==> src/rtl/mem_port_if.sv <==
// ============================================================================
// Module      : mem_port_if
// Description : Request/acknowledge bus between mem_port and a
//               variable-latency unified memory.
// Revision    : 1.0 - initial release
// ----------------------------------------------------------------------------
// Signals:
//   mem_req   : memory request, held until mem_ack
//   mem_we    : 1 = write transaction
//   mem_addr  : transaction address, stable while mem_req
//   mem_wdata : write data, stable while mem_req
//   mem_rdata : read data, valid in the mem_ack cycle
//   mem_ack   : one-cycle completion pulse
// Modports: master (mem_port side), slave (memory side)
// ============================================================================
`default_nettype none

interface mem_port_if #(
  parameter int DATA_W = 32,
  parameter int ADDR_W = 32
);
  logic              mem_req;
  logic              mem_we;
  logic [ADDR_W-1:0] mem_addr;
  logic [DATA_W-1:0] mem_wdata;
  logic [DATA_W-1:0] mem_rdata;
  logic              mem_ack;

  modport master (
    output mem_req, mem_we, mem_addr, mem_wdata,
    input  mem_rdata, mem_ack
  );

  modport slave (
    input  mem_req, mem_we, mem_addr, mem_wdata,
    output mem_rdata, mem_ack
  );
endinterface

`default_nettype wire

==> src/rtl/mem_port.sv <==
// ============================================================================
// Module      : mem_port
// Description : Memory-side stage behind the multicycle controller FSM.
//               Converts one-cycle fetch/read/store strobes into a req/ack
//               transaction, stalls the FSM while the access is
//               outstanding, and owns the Instruction and Memory Data
//               Registers.
// Revision    : 1.0 - initial release
// ----------------------------------------------------------------------------
// Ports:
//   clk, reset          : clock, synchronous active-low reset
//   IorD                : address select (0 = pc, 1 = alu_out)
//   IRWrite/MemRead/MemWrite : FSM fetch / data-read / store strobes
//   pc, alu_out, wd     : address sources and store data
//   stall               : combinational FSM/PC hold request
//   instr, mdr          : Instruction Register, Memory Data Register
//   err                 : sticky error (timeout, strobe conflict, stray ack)
//   mem                 : memory bus (mem_port_if.master)
//   stall_count         : stall-cycle counter (only with MEM_PORT_PERF_EN)
// Configuration macro: MEM_PORT_PERF_EN adds the saturating stall_count
// output; when undefined the port and counter are absent.
// ============================================================================
`default_nettype none

module mem_port #(
  parameter int DATA_W  = 32,
  parameter int ADDR_W  = 32,
  parameter int TIMEOUT = 255
) (
  input  logic              clk,
  input  logic              reset,
  input  logic              IorD,
  input  logic              IRWrite,
  input  logic              MemRead,
  input  logic              MemWrite,
  input  logic [ADDR_W-1:0] pc,
  input  logic [ADDR_W-1:0] alu_out,
  input  logic [DATA_W-1:0] wd,
  output logic              stall,
  output logic [DATA_W-1:0] instr,
  output logic [DATA_W-1:0] mdr,
  output logic              err,
  mem_port_if.master        mem
`ifdef MEM_PORT_PERF_EN
  ,
  output logic [31:0]       stall_count
`endif
);

  typedef enum logic {IDLE = 1'b0, BUSY = 1'b1} state_t;
  typedef enum logic [1:0] {K_FETCH = 2'd0, K_READ = 2'd1, K_WRITE = 2'd2} kind_t;

  localparam logic [15:0] TLAST = 16'(TIMEOUT - 1);

  state_t      state, state_next;
  kind_t       kind;
  logic [15:0] timer;
  logic        strobe, conflict;
  logic        start, done, abort;

  assign mem.mem_req = (state == BUSY);

  always_comb begin
    strobe     = IRWrite | MemRead | MemWrite;
    conflict   = (IRWrite & MemRead) | (IRWrite & MemWrite) | (MemRead & MemWrite);
    state_next = state;
    stall      = 1'b0;
    start      = 1'b0;
    done       = 1'b0;
    abort      = 1'b0;
    case (state)
      IDLE: begin
        if (strobe) begin
          start      = 1'b1;
          stall      = 1'b1;
          state_next = BUSY;
        end
      end
      BUSY: begin
        // An ack in the final timer cycle still completes normally.
        if (mem.mem_ack) begin
          done       = 1'b1;
          state_next = IDLE;
        end else if (timer == TLAST) begin
          abort      = 1'b1;
          state_next = IDLE;
        end else begin
          stall      = 1'b1;
        end
      end
      default: state_next = IDLE;
    endcase
  end

  always_ff @(posedge clk) begin
    if (!reset) begin
      state         <= IDLE;
      kind          <= K_FETCH;
      timer         <= '0;
      instr         <= '0;
      mdr           <= '0;
      err           <= 1'b0;
      mem.mem_we    <= 1'b0;
      mem.mem_addr  <= '0;
      mem.mem_wdata <= '0;
    end else begin
      state <= state_next;
      if (start) begin
        mem.mem_addr  <= IorD ? alu_out : pc;
        mem.mem_we    <= MemWrite;
        mem.mem_wdata <= wd;
        kind          <= MemWrite ? K_WRITE : (MemRead ? K_READ : K_FETCH);
        timer         <= '0;
        if (conflict) err <= 1'b1;
      end
      if (state == BUSY && !mem.mem_ack) timer <= timer + 16'd1;
      if (done) begin
        mem.mem_we <= 1'b0;
        case (kind)
          K_FETCH: instr <= mem.mem_rdata;
          K_READ:  mdr   <= mem.mem_rdata;
          default: ;
        endcase
      end
      if (abort) begin
        mem.mem_we <= 1'b0;
        err        <= 1'b1;
      end
      // Acks with no transaction outstanding are stray (e.g. after a reset abort).
      if (state == IDLE && mem.mem_ack) err <= 1'b1;
    end
  end

`ifdef MEM_PORT_PERF_EN
  always_ff @(posedge clk) begin
    if (!reset) begin
      stall_count <= '0;
    end else if (stall && stall_count != 32'hFFFF_FFFF) begin
      stall_count <= stall_count + 32'd1;
    end
  end
`endif

endmodule

`default_nettype wire
==> src/flat_wrapper.sv <==
// flat-port wrapper written by rule: the top's interface ports become plain ports
module mem_port_flat 
#(
  parameter int DATA_W  = 32,
  parameter int ADDR_W  = 32,
  parameter int TIMEOUT = 255
)
  (clk, reset, IorD, IRWrite, MemRead, MemWrite, pc, alu_out, wd, stall, instr, mdr, err, mem_mem_req, mem_mem_we, mem_mem_addr, mem_mem_wdata, mem_mem_rdata, mem_mem_ack);
  mem_port_if #(.DATA_W(DATA_W), .ADDR_W(ADDR_W)) mem_i ();
  input  logic clk;
  input  logic reset;
  input  logic IorD;
  input  logic IRWrite;
  input  logic MemRead;
  input  logic MemWrite;
  input  logic [ADDR_W-1:0] pc;
  input  logic [ADDR_W-1:0] alu_out;
  input  logic [DATA_W-1:0] wd;
  output logic stall;
  output logic [DATA_W-1:0] instr;
  output logic [DATA_W-1:0] mdr;
  output logic err;
  output wire logic [$bits(mem_i.mem_req)-1:0] mem_mem_req;
  output wire logic [$bits(mem_i.mem_we)-1:0] mem_mem_we;
  output wire logic [$bits(mem_i.mem_addr)-1:0] mem_mem_addr;
  output wire logic [$bits(mem_i.mem_wdata)-1:0] mem_mem_wdata;
  input wire logic [$bits(mem_i.mem_rdata)-1:0] mem_mem_rdata;
  input wire logic [$bits(mem_i.mem_ack)-1:0] mem_mem_ack;
  assign mem_mem_req = mem_i.mem_req;
  assign mem_mem_we = mem_i.mem_we;
  assign mem_mem_addr = mem_i.mem_addr;
  assign mem_mem_wdata = mem_i.mem_wdata;
  assign mem_i.mem_rdata = mem_mem_rdata;
  assign mem_i.mem_ack = mem_mem_ack;
  mem_port #(.DATA_W(DATA_W), .ADDR_W(ADDR_W), .TIMEOUT(TIMEOUT)) u_core (.clk(clk), .reset(reset), .IorD(IorD), .IRWrite(IRWrite), .MemRead(MemRead), .MemWrite(MemWrite), .pc(pc), .alu_out(alu_out), .wd(wd), .stall(stall), .instr(instr), .mdr(mdr), .err(err), .mem(mem_i));
endmodule
==> config.mk <==
export PLATFORM = ihp-sg13g2
export DESIGN_NAME = mem_port_flat
export DESIGN_NICKNAME = d
export VERILOG_FILES = /design/src/rtl/mem_port_if.sv /design/src/rtl/mem_port.sv /design/src/flat_wrapper.sv
export SDC_FILE = /design/constraint.sdc
export NUM_CORES = 1
export LEC_CHECK = 0
export BUFFER_PORTS_ARGS = -buffer_cell sg13g2_buf_2
export CORE_MARGIN = 20
export CORE_UTILIZATION = 35
export CTS_CLUSTER_SIZE = 7
export DETAILED_ROUTE_END_ITERATION = 12
export PLACE_DENSITY = 0.64
export SLEW_MARGIN = 20
export SYNTH_ARGS = -nofsm -noshare
export SYNTH_HDL_FRONTEND = slang
export SYNTH_SLANG_ARGS = --single-unit
==> constraint.sdc <==
create_clock -name clk -period 1.1 [get_ports clk]
set_clock_uncertainty 0.1 [all_clocks]
set_input_delay 0.22 -clock clk [delete_from_list [all_inputs] [get_ports clk]]
set_output_delay 0.22 -clock clk [all_outputs]
set_load 0.1 [all_outputs]
==> impl_metrics.ini, run 1 <==
[synth]
synthFlopType = dfrbpq_1
synth_top_cell_by_area = dfrbpq_1
yosysSeqAreaShare_pct = 56.6
synthTopCellsByArea = dfrbpq_1 (57%), nand2_1 (7.9%), a21oi_1 (7.5%)
synth-seq-cells = 149
postSynthAreaPerCell_um2 = 17.3
synth_cell_types = 30
synth_top_cell_area_share_pct = 56.6
yosys_warnings = 1
syn-cell-area_um2 = 12900
synth_cells = 743

[critical_path]
cp.required_ns = 0.78
path_delay_family = simple AND/OR/NAND/NOR gates
arrival_ns = 1.28
timing.rr.start = u_core.mem.mem_req
rr_endpoint = u_core.timer[0]
endpoint = stall
critPathMaxStageDelay_ns = 0.18
rrSetupSlack_ns = -0.15
worstRegToRegCells = 10
cp-end-kind = primary output
crit_chain = nand4_1 -> nor4_2 -> a21o_1 -> nand2_2 -> buf_16
crit_cells = 5
crit_start = u_core.timer[7]
crit_type = flop to primary output
path_max_fanout = 2
slowest_stage = dfrbpq_1
cp-start-kind = flop
crit_buf_inv = 1

[floorplan]
die_h_um = 232
die_area_um2 = 53800
core_area_um2 = 36200
initial_core_util_pct = 35.6
num_io_pins = 267
taps = 0
die_x_um = 232
row_count = 50

[grt]
metal4_usage_pct = 0
gr-total-overflow = 0
track_usage_pct = 8.24
grt_pass1_wl_um = 51300
grt_util_metal2_pct = 19.2
antenna_found_initial = 0
grt_max_degree = 17
grtUsagemetal3_pct = 14.2
top_usage_layer = Metal2
grt_pass1_vias = 7364

[clock_tree]
clockBufferDepth = 3
cts_sinks = 149
cts_buffers = 49
root_buffer = buf_8
h-tree-depth = 5
insertion_delay_ns = 0.38
cts_tree = built
clkTransAtPathRegs_ns = 0.03

[outcome]
violations = max-fanout violations, negative setup slack
status = finished with violations

[layout]
final_nets = 1555
drive_gt1_share_pct = 49.1
multiInputGateArea_um2 = 5890
fin_cells = 1429
regArea_um2 = 7390
syn2layout_area_growth_pct = 94.2
antenna_cells = 0
fillers = 1447
final_util_pct = 69.1

[placement]
place_congestion = 0.611
dpl.hpwl_um = 24800
io_buffers = 266
dp.cells = 1250

[route]
drt_first_pass_iters = 4
antenna_left = 0
drtIter0Drc = 311
vias = 7359
drc = 0
routedWlPerCell_um = 27.7
via_per_inst = 5.15
drt-total-wl_um = 39600

[sta]
relSlewSlack_pct = 90.9
fanout_violations = 1
grt_setup_unrepaired = true
fmax_mhz = 624
fin_crit_ns = 1.60
tightest_slew_ns = 0.228
finalSetupViolations = 133
hold_viol = 0
final.setup.worst_slack_ns = -0.504
fin_crit_sh_pct = 146
finalMaxSlewViolations = 0

[job]
drv_cap = 0

[power_and_ir_drop]
leakage_nw = 1030
ir_worst_vdd_mv = 14.0
p_per_area_nw_per_um2 = 705

[worst_hold_path]
hold_class = input pin to flop
report_power, final:
group / internal (W) / switching [W]
combinational: 0.00167 / 0.00180
sequential: 0.00771 / 0.000159
clock: 0.00434 / 0.00197
total: 0.0137 / 0.00393
metal layers:
layer	share of wire, %	vias up	routed length (um)
Metal1	-	3810	-
Metal2	55	3415	21700
Metal3	43	134	17000
Metal4	2.0	0	797
Metal5	0	-	0
cell usage in the layout (no fill, tap or decap), types with 43 or more instances in the layout:
cell,instances
dfrbpq_2,51
a21oi_1,43
nand2_1,46
buf_2,159
nand2_2,94
buf_4,49
dlygate4sd3_1,96
buf_8,159
dfrbpq_1,98
tiehi,149
a21oi_2,63
buf_1,63
buf_16,58
nand2b_1,66
nor2_1,45
worst min-delay path, delay by kind of cell:
| kind | cells | cell delay [ns] |
|---|---|---|
| buffers and inverters | 1 | 0.06 |
| and+or+nand+nor | 2 | 0.10 |
| muxes | 1 | 0.11 |
final cells by class:
class	instances	share of cell area, %
Tie cell	149	4.32
Sequential cell	149	29.5
Clock inverter	11	0.239
Multi-Input combinational cell	527	23.5
Inverter	9	0.196
Timing Repair Buffer	535	36.2
Clock buffer	49	6.01
stage by stage:
step	setup slack [ns]	area [um^2]	hold WS [ns]	total power, W	setup TNS, ns
global placement	-0.129	17500	0.185	0.0100	-8.39
detailed placement	-0.361	17500	0.189	0.0101	-14.04
global route	-0.655	25000	-0.00603	0.0182	-19.56
floorplan	-0.188	14000	0.189	0.00931	-4.12
CTS	-0.515	21100	0.0175	0.0167	-0.817
finish	-0.504	25000	0.0489	0.0177	-7.10
registers in the layout, indices dropped and copies added, names as in the netlist:
register	flops
u_core.timer	16
u_core.instr	32
u_core.err	1
u_core.kind	2
u_core.mem.mem_addr	32
u_core.mdr	32
u_core.mem.mem_we	1
u_core.mem.mem_req	1
u_core.mem.mem_wdata	32
cells by family after synthesis:
kind of cell | share of synthesized area (%)
buffers and inverters | 5.31
DFF | 56.6
muxes | 5.65
AOI/OAI and AO/OA | 8.45
and+or+nand+nor | 23.7
other | 0.0563
xor gates and xnor gates | 0.225
worst min-delay path by stage:
stage | startpoint | end | slack [ns] | cells past startpoint
after floorplan | u_core.kind[1] | u_core.kind[1] | 0.19 | 2
after global routing | alu_out[23] | u_core.mem.mem_addr[23] | -0.006 | 4
final | alu_out[23] | u_core.mem.mem_addr[23] | 0.05 | 4
after detailed placement | u_core.mem.mem_wdata[15] | u_core.mem.mem_wdata[15] | 0.19 | 2
after CTS | pc[19] | u_core.mem.mem_addr[19] | 0.02 | 4
after global placement | u_core.mem.mem_wdata[19] | u_core.mem.mem_wdata[19] | 0.18 | 2
Yosys cell counts (2+ instances only):
cell type	instances
a21oi_1	106
xor2_1	2
nand2b_1	68
buf_1	19
and2_1	3
nor4_2	5
buf_8	9
or2_1	4
nor3_1	41
inv_1	9
nand2_1	140
buf_2	25
nor2_1	79
dfrbpq_1	149
and3_1	5
nor2b_1	2
and4_1	3
nand3_1	7
buf_4	4
or4_1	2
o21ai_1	10
a21o_1	2
nand4_1	4
mux2_1	39
repair_timing:
item / CTS / global route
hold endpoints to repair: 96 / 16
pin swaps: 4 / 124
setup buffers: 2 / 24
endpoints found under the setup margin: 189 / 215
hold buffers: 64 / 32
gates resized for setup: 158 / 459
Note: power is estimated with default switching activity, not from simulation.
==> inputs of run 2 (changes only) <==
- ABC_AREA: unset -> 1
- PLACE_DENSITY: 0.64 -> 0.65
==> run 2 against run 1 <==
Against the previous run:
- non-clock buffer count increased by 29
- sequential power increased by 1%
- sequential share of layout area increased by 1.9 points
- clock power about the same
- the flow still finishes with violations (max-fanout violations, negative setup slack)
- global-route usage increased by 0.28 points
- final area decreased by 6.0%
- critical endpoint unchanged
- critical path depth unchanged
- register-to-register slack got worse by 0.18 ns
- critical path type unchanged
- cell count increased by 1.9%
- synthesized cell count decreased by 0.67%
- power increased by 0.19%
- wire length decreased by 3.4%
==> impl_metrics.ini, run 2 <==
[clock_tree]
insertion_delay_ns = 0.38
clockBufferDepth = 3
clkTransAtPathRegs_ns = 0.03
cts_tree = built
cts_sinks = 149
root_buffer = buf_8
cts_buffers = 49
h-tree-depth = 5

[grt]
track_usage_pct = 8.52
grt_max_degree = 17
metal4_usage_pct = 0.146
antenna_found_initial = 0
grt_util_metal2_pct = 22.6
grt_pass1_vias = 7244
gr-total-overflow = 0
grt_pass1_wl_um = 50300
top_usage_layer = Metal2
grtUsagemetal3_pct = 12.5

[floorplan]
die_area_um2 = 51100
taps = 0
die_x_um = 226
initial_core_util_pct = 35.9
core_area_um2 = 33700
row_count = 48
die_h_um = 226
num_io_pins = 267

[sta]
fin_crit_sh_pct = 135
finalMaxSlewViolations = 0
grt_setup_unrepaired = true
relSlewSlack_pct = 92.6
fin_crit_ns = 1.49
fmax_mhz = 671
tightest_slew_ns = 0.184
finalSetupViolations = 45
fanout_violations = 1
final.setup.worst_slack_ns = -0.390
hold_viol = 0
fin_setup_tns_ns = -2.65

[critical_path]
crit_chain = nor4_2 -> nand4_1 -> a21oi_2 -> inv_4 -> buf_16
critPathMaxStageDelay_ns = 0.20
cp-start-kind = flop
crit_type = flop to primary output
arrival_ns = 1.17
path_max_fanout = 2
slowest_stage = nand4_1
cp.required_ns = 0.78
cp-end-kind = primary output

[synth]
yosys_warnings = 1
postSynthAreaPerCell_um2 = 16.4
synth_cells = 738
synthFlopType = dfrbpq_1
synthTopCellsByArea = dfrbpq_1 (60%), a21oi_1 (13%), o21ai_1 (10%)
synth_top_cell_area_share_pct = 60.2
synth_cell_types = 21
synth_top_cell_by_area = dfrbpq_1
synth_commonest_cells = a21oi_1 (178), dfrbpq_1 (149), o21ai_1 (140)
syn-cell-area_um2 = 12100
yosysSeqAreaShare_pct = 60.2
synth-seq-cells = 149
yosysMostFrequentCell = a21oi_1

[layout]
stdcell_area_um2 = 23500
final_nets = 1582
layout_commonest_cell = a21oi_1
syn2layout_area_growth_pct = 94.2
fin_cells = 1456
drive_gt1_share_pct = 33.9
antenna_cells = 0
final_cell_mix = a21oi_1 (173), buf_2 (149), tiehi (149)

[route]
drt_first_pass_iters = 4
routedWlPerCell_um = 26.3
antenna_left = 0
vias = 7492
drc = 0
drt-total-wl_um = 38200
drtIter0Drc = 376
via_per_inst = 5.15

[placement]
dpl.hpwl_um = 24200
placed_area_um2 = 16900
dp.cells = 1250
io_buffers = 266
place_congestion = 0.596

[power_and_ir_drop]
ir_worst_vdd_mv = 10.4
leakage_nw = 942
p_per_area_nw_per_um2 = 752

[outcome]
status = finished with violations
violations = max-fanout violations, negative setup slack

[job]
drv_cap = 0

[worst_hold_path]
hold_class = input pin to flop
run 2: path summary, 6_finish.rpt:
kind / start / depth (start not counted) / slack (ns) / to
max reg2reg: u_core.mem.mem_req / 14 / -0.33 / u_core.kind[0]
max: u_core.timer[12] / 5 / -0.39 / stall
min reg2reg: u_core.instr[27] / 2 / 0.19 / u_core.instr[27]
min: alu_out[0] / 3 / 0.01 / u_core.mem.mem_addr[0]
run 2: worst max-delay path, delay by kind of cell (launching register included):
| kind | cells | cell delay [ns] |
|---|---|---|
| compound gates | 1 | 0.13 |
| flops | 1 | 0.18 |
| simple gates | 2 | 0.37 |
| buf+inv | 2 | 0.14 |
run 2: final cells by class:
| cell class | count | area [um^2] |
|---|---|---|
| Clock buffer | 49 | 1500 |
| Clock inverter | 11 | 59.9 |
| Fill cell | 1364 | 10200 |
| Inverter | 117 | 677 |
| Multi-Input combinational cell | 417 | 3890 |
| Sequential cell | 149 | 7400 |
| Tie cell | 149 | 1080 |
| Timing Repair Buffer | 564 | 8910 |
run 2: repair_timing:
item / CTS / global route
endpoints found under the hold margin: 125 / 0
hold buffers: 100 / 0
gates resized for setup: 151 / 251
setup buffers: 9 / 46
endpoints found under the setup margin: 159 / 203
pin swaps: 10 / 35
run 2: power breakdown:
group          total [W]  internal, W  switching [W]
Clock            0.00631      0.00434        0.00197
Sequential       0.00797      0.00779       0.000185
Combinational    0.00340      0.00148        0.00193
run 2: kinds of logic (layout without fill, tap and decap cells):
kind of cell           after synthesis  after routing  share of synthesized area (%)
DFF                                149            149                           60.2
other                                1            149                         0.0599
buffers and inverters              171            741                           8.60
and+or+nand+nor                     96             96                           7.02
AOI/OAI and AO/OA                  321            321                           24.1
run 2: layer usage:
metal	routed length [um]	vias up
Metal4	1370	2
Metal3	14700	191
Metal2	22200	3436
Metal5	2	-
Metal1	-	3863
run 2: per-stage QoR:
step	total power, W	hold WS [ns]	utilization (%)	worst slack [ns]
after global routing	0.0182	0.0166	69.8	-0.497
after floorplan	0.00956	0.159	-	-0.107
after CTS	0.0171	0.000374	62.4	-0.407
after global placement	0.0103	0.174	50.2	-0.0949
after detailed placement	0.0103	0.177	50.2	-0.132
final	0.0177	0.0135	69.8	-0.390
==> inputs of run 3 (changes only) <==
- SETUP_SLACK_MARGIN: unset -> 0.05
==> run 3 against run 2 <==
Against the previous run:
- the flow still finishes with violations (max-fanout violations, negative setup slack)
- cell count shrank 1.9%
- clock-buffer cell count stayed put
- die area unchanged
- worst hold slack barely moved
- combinational power shrank 2%
- global-route usage rose by 0.25 points
- final area decreased by 0.64%
- clock power about the same
- sequential share of layout area up 0.69 points
- utilization fell by 0.45 points
- critical endpoint unchanged
- largest cell class unchanged
==> impl_metrics.ini, run 3 (same netlist as run 2, synthesis figures left out) <==
[outcome]
status = finished with violations
violations = max-fanout violations, negative setup slack

[clock_tree]
cts_tree = built
cts_sinks = 149
clkTransAtPathRegs_ns = 0.03
h-tree-depth = 5
insertion_delay_ns = 0.37
root_buffer = buf_8
cts_buffers = 49
clockBufferDepth = 3

[floorplan]
initial_core_util_pct = 35.9
die_x_um = 226
core_area_um2 = 33700
die_area_um2 = 51100
num_io_pins = 267
taps = 0
row_count = 48
die_h_um = 226

[power_and_ir_drop]
p_per_area_nw_per_um2 = 755
leakage_nw = 952
ir_worst_vdd_mv = 12.0
total_power_w = 0.0176

[grt]
antenna_found_initial = 0
grt_max_degree = 17
gr-total-overflow = 0
grt_pass1_vias = 7392
track_usage_pct = 8.77
grt_pass1_wl_um = 51700

[layout]
fin_cells = 1429
drive_gt1_share_pct = 38.8
antenna_cells = 0
layout_commonest_cell = buf_8
regArea_um2 = 7520
multiInputGateArea_um2 = 3900
final_cell_mix = buf_8 (189), a21oi_1 (168), buf_2 (153)
stdcell_area_um2 = 23400
final_nets = 1555
syn2layout_area_growth_pct = 92.9
fillers = 1394

[placement]
placed_area_um2 = 16700
place_congestion = 0.597
io_buffers = 266
pre_cts_ws_ns = -0.129
dpl.hpwl_um = 23600
dp.cells = 1234

[sta]
grt_setup_unrepaired = true
fin_setup_tns_ns = -5.90
final.setup.worst_slack_ns = -0.401
tightest_slew_ns = 0.172
fin_crit_sh_pct = 136
fanout_violations = 1
finalSetupViolations = 72
fmax_mhz = 666
fin_crit_ns = 1.50
relSlewSlack_pct = 93.1
finalMaxSlewViolations = 0
hold_viol = 0

[route]
via_per_inst = 5.20
drtIter0Drc = 436
drc = 0
vias = 7429
antenna_left = 0
metal2Wirelength_um = 21400
wl_metal4_um = 1620
route.metal3.wl_um = 14600
drt_first_pass_iters = 4
routedWlPerCell_um = 26.3
drt-total-wl_um = 37600

[worst_hold_path]
hold_end = u_core.mem.mem_addr[23]
hold_class = input pin to flop
whs_path_depth = 4
min_from = pc[23]

[critical_path]
critPathMaxStageDelay_ns = 0.18
rrSetupSlack_ns = -0.19
slowest_stage = dfrbpq_1
arrival_ns = 1.18
worstRegToRegCells = 9
path_max_fanout = 2
rr_endpoint = u_core.timer[15]
timing.rr.start = u_core.timer[5]
cp.required_ns = 0.78
crit_type = flop to primary output
cp-start-kind = flop
crit_chain = nor4_1 -> nand4_1 -> buf_1 -> a21oi_2 -> inv_4 -> buf_16
cp-end-kind = primary output

[job]
drv_cap = 0
run 3: repair_timing:
action,CTS,global route
setup buffers,19,31
endpoints found under the setup margin,188,242
pin swaps,16,33
hold endpoints to repair,127,1
hold buffers,97,1
gates resized for setup,310,196
run 3: through the flow:
step,hold slack [ns],utilization [%]
global placement,0.173,49.6
detailed placement,0.177,49.6
finish,0.0130,69.4
CTS,0.00119,65.9
global route,0.00138,69.4
floorplan,0.159,-
run 3: report_power, final:
part | switching, W | internal [W]
registers | 0.000194 | 0.00783
clock network | 0.00195 | 0.00434
logic | 0.00190 | 0.00143
total | 0.00404 | 0.0136
run 3: cell type report:
| cell class | count | area share, % |
|---|---|---|
| Clock inverter | 11 | 0.256 |
| Clock buffer | 49 | 6.43 |
| Multi-Input combinational cell | 417 | 16.7 |
| Inverter | 117 | 2.93 |
| Timing Repair Buffer | 537 | 36.9 |
| Sequential cell | 149 | 32.2 |
| Tie cell | 149 | 4.63 |
run 3: worst max-delay path by stage:
stage                  startpoint                       end  slack [ns]
2_1_floorplan  u_core.mem.mem_req                     stall       -0.11
3_3_place_gp              MemRead  u_core.mem.mem_wdata[31]       -0.11
3_5_place_dp          mem_mem_ack            u_core.mdr[26]       -0.13
4_1_cts          u_core.timer[12]                     stall       -0.42
5_1_grt           u_core.timer[5]                     stall       -0.50
6_report         u_core.timer[14]                     stall       -0.40
run 3: routing by layer:
layer / track usage [%] / vias up / share of wire, %
Metal1: - / 3803 / -
Metal2: 23.4 / 3410 / 57
Metal3: 12.7 / 216 / 39
Metal4: 0.232 / 0 / 4.3
Metal5: 0 / - / 0
run 3: critical path: cells and delay by family (launching register included):
family,cells,cell delay (ns)
and+or+nand+nor,2,0.31
buffers and inverters,3,0.24
AOI/OAI and AO/OA,1,0.09
DFF,1,0.18
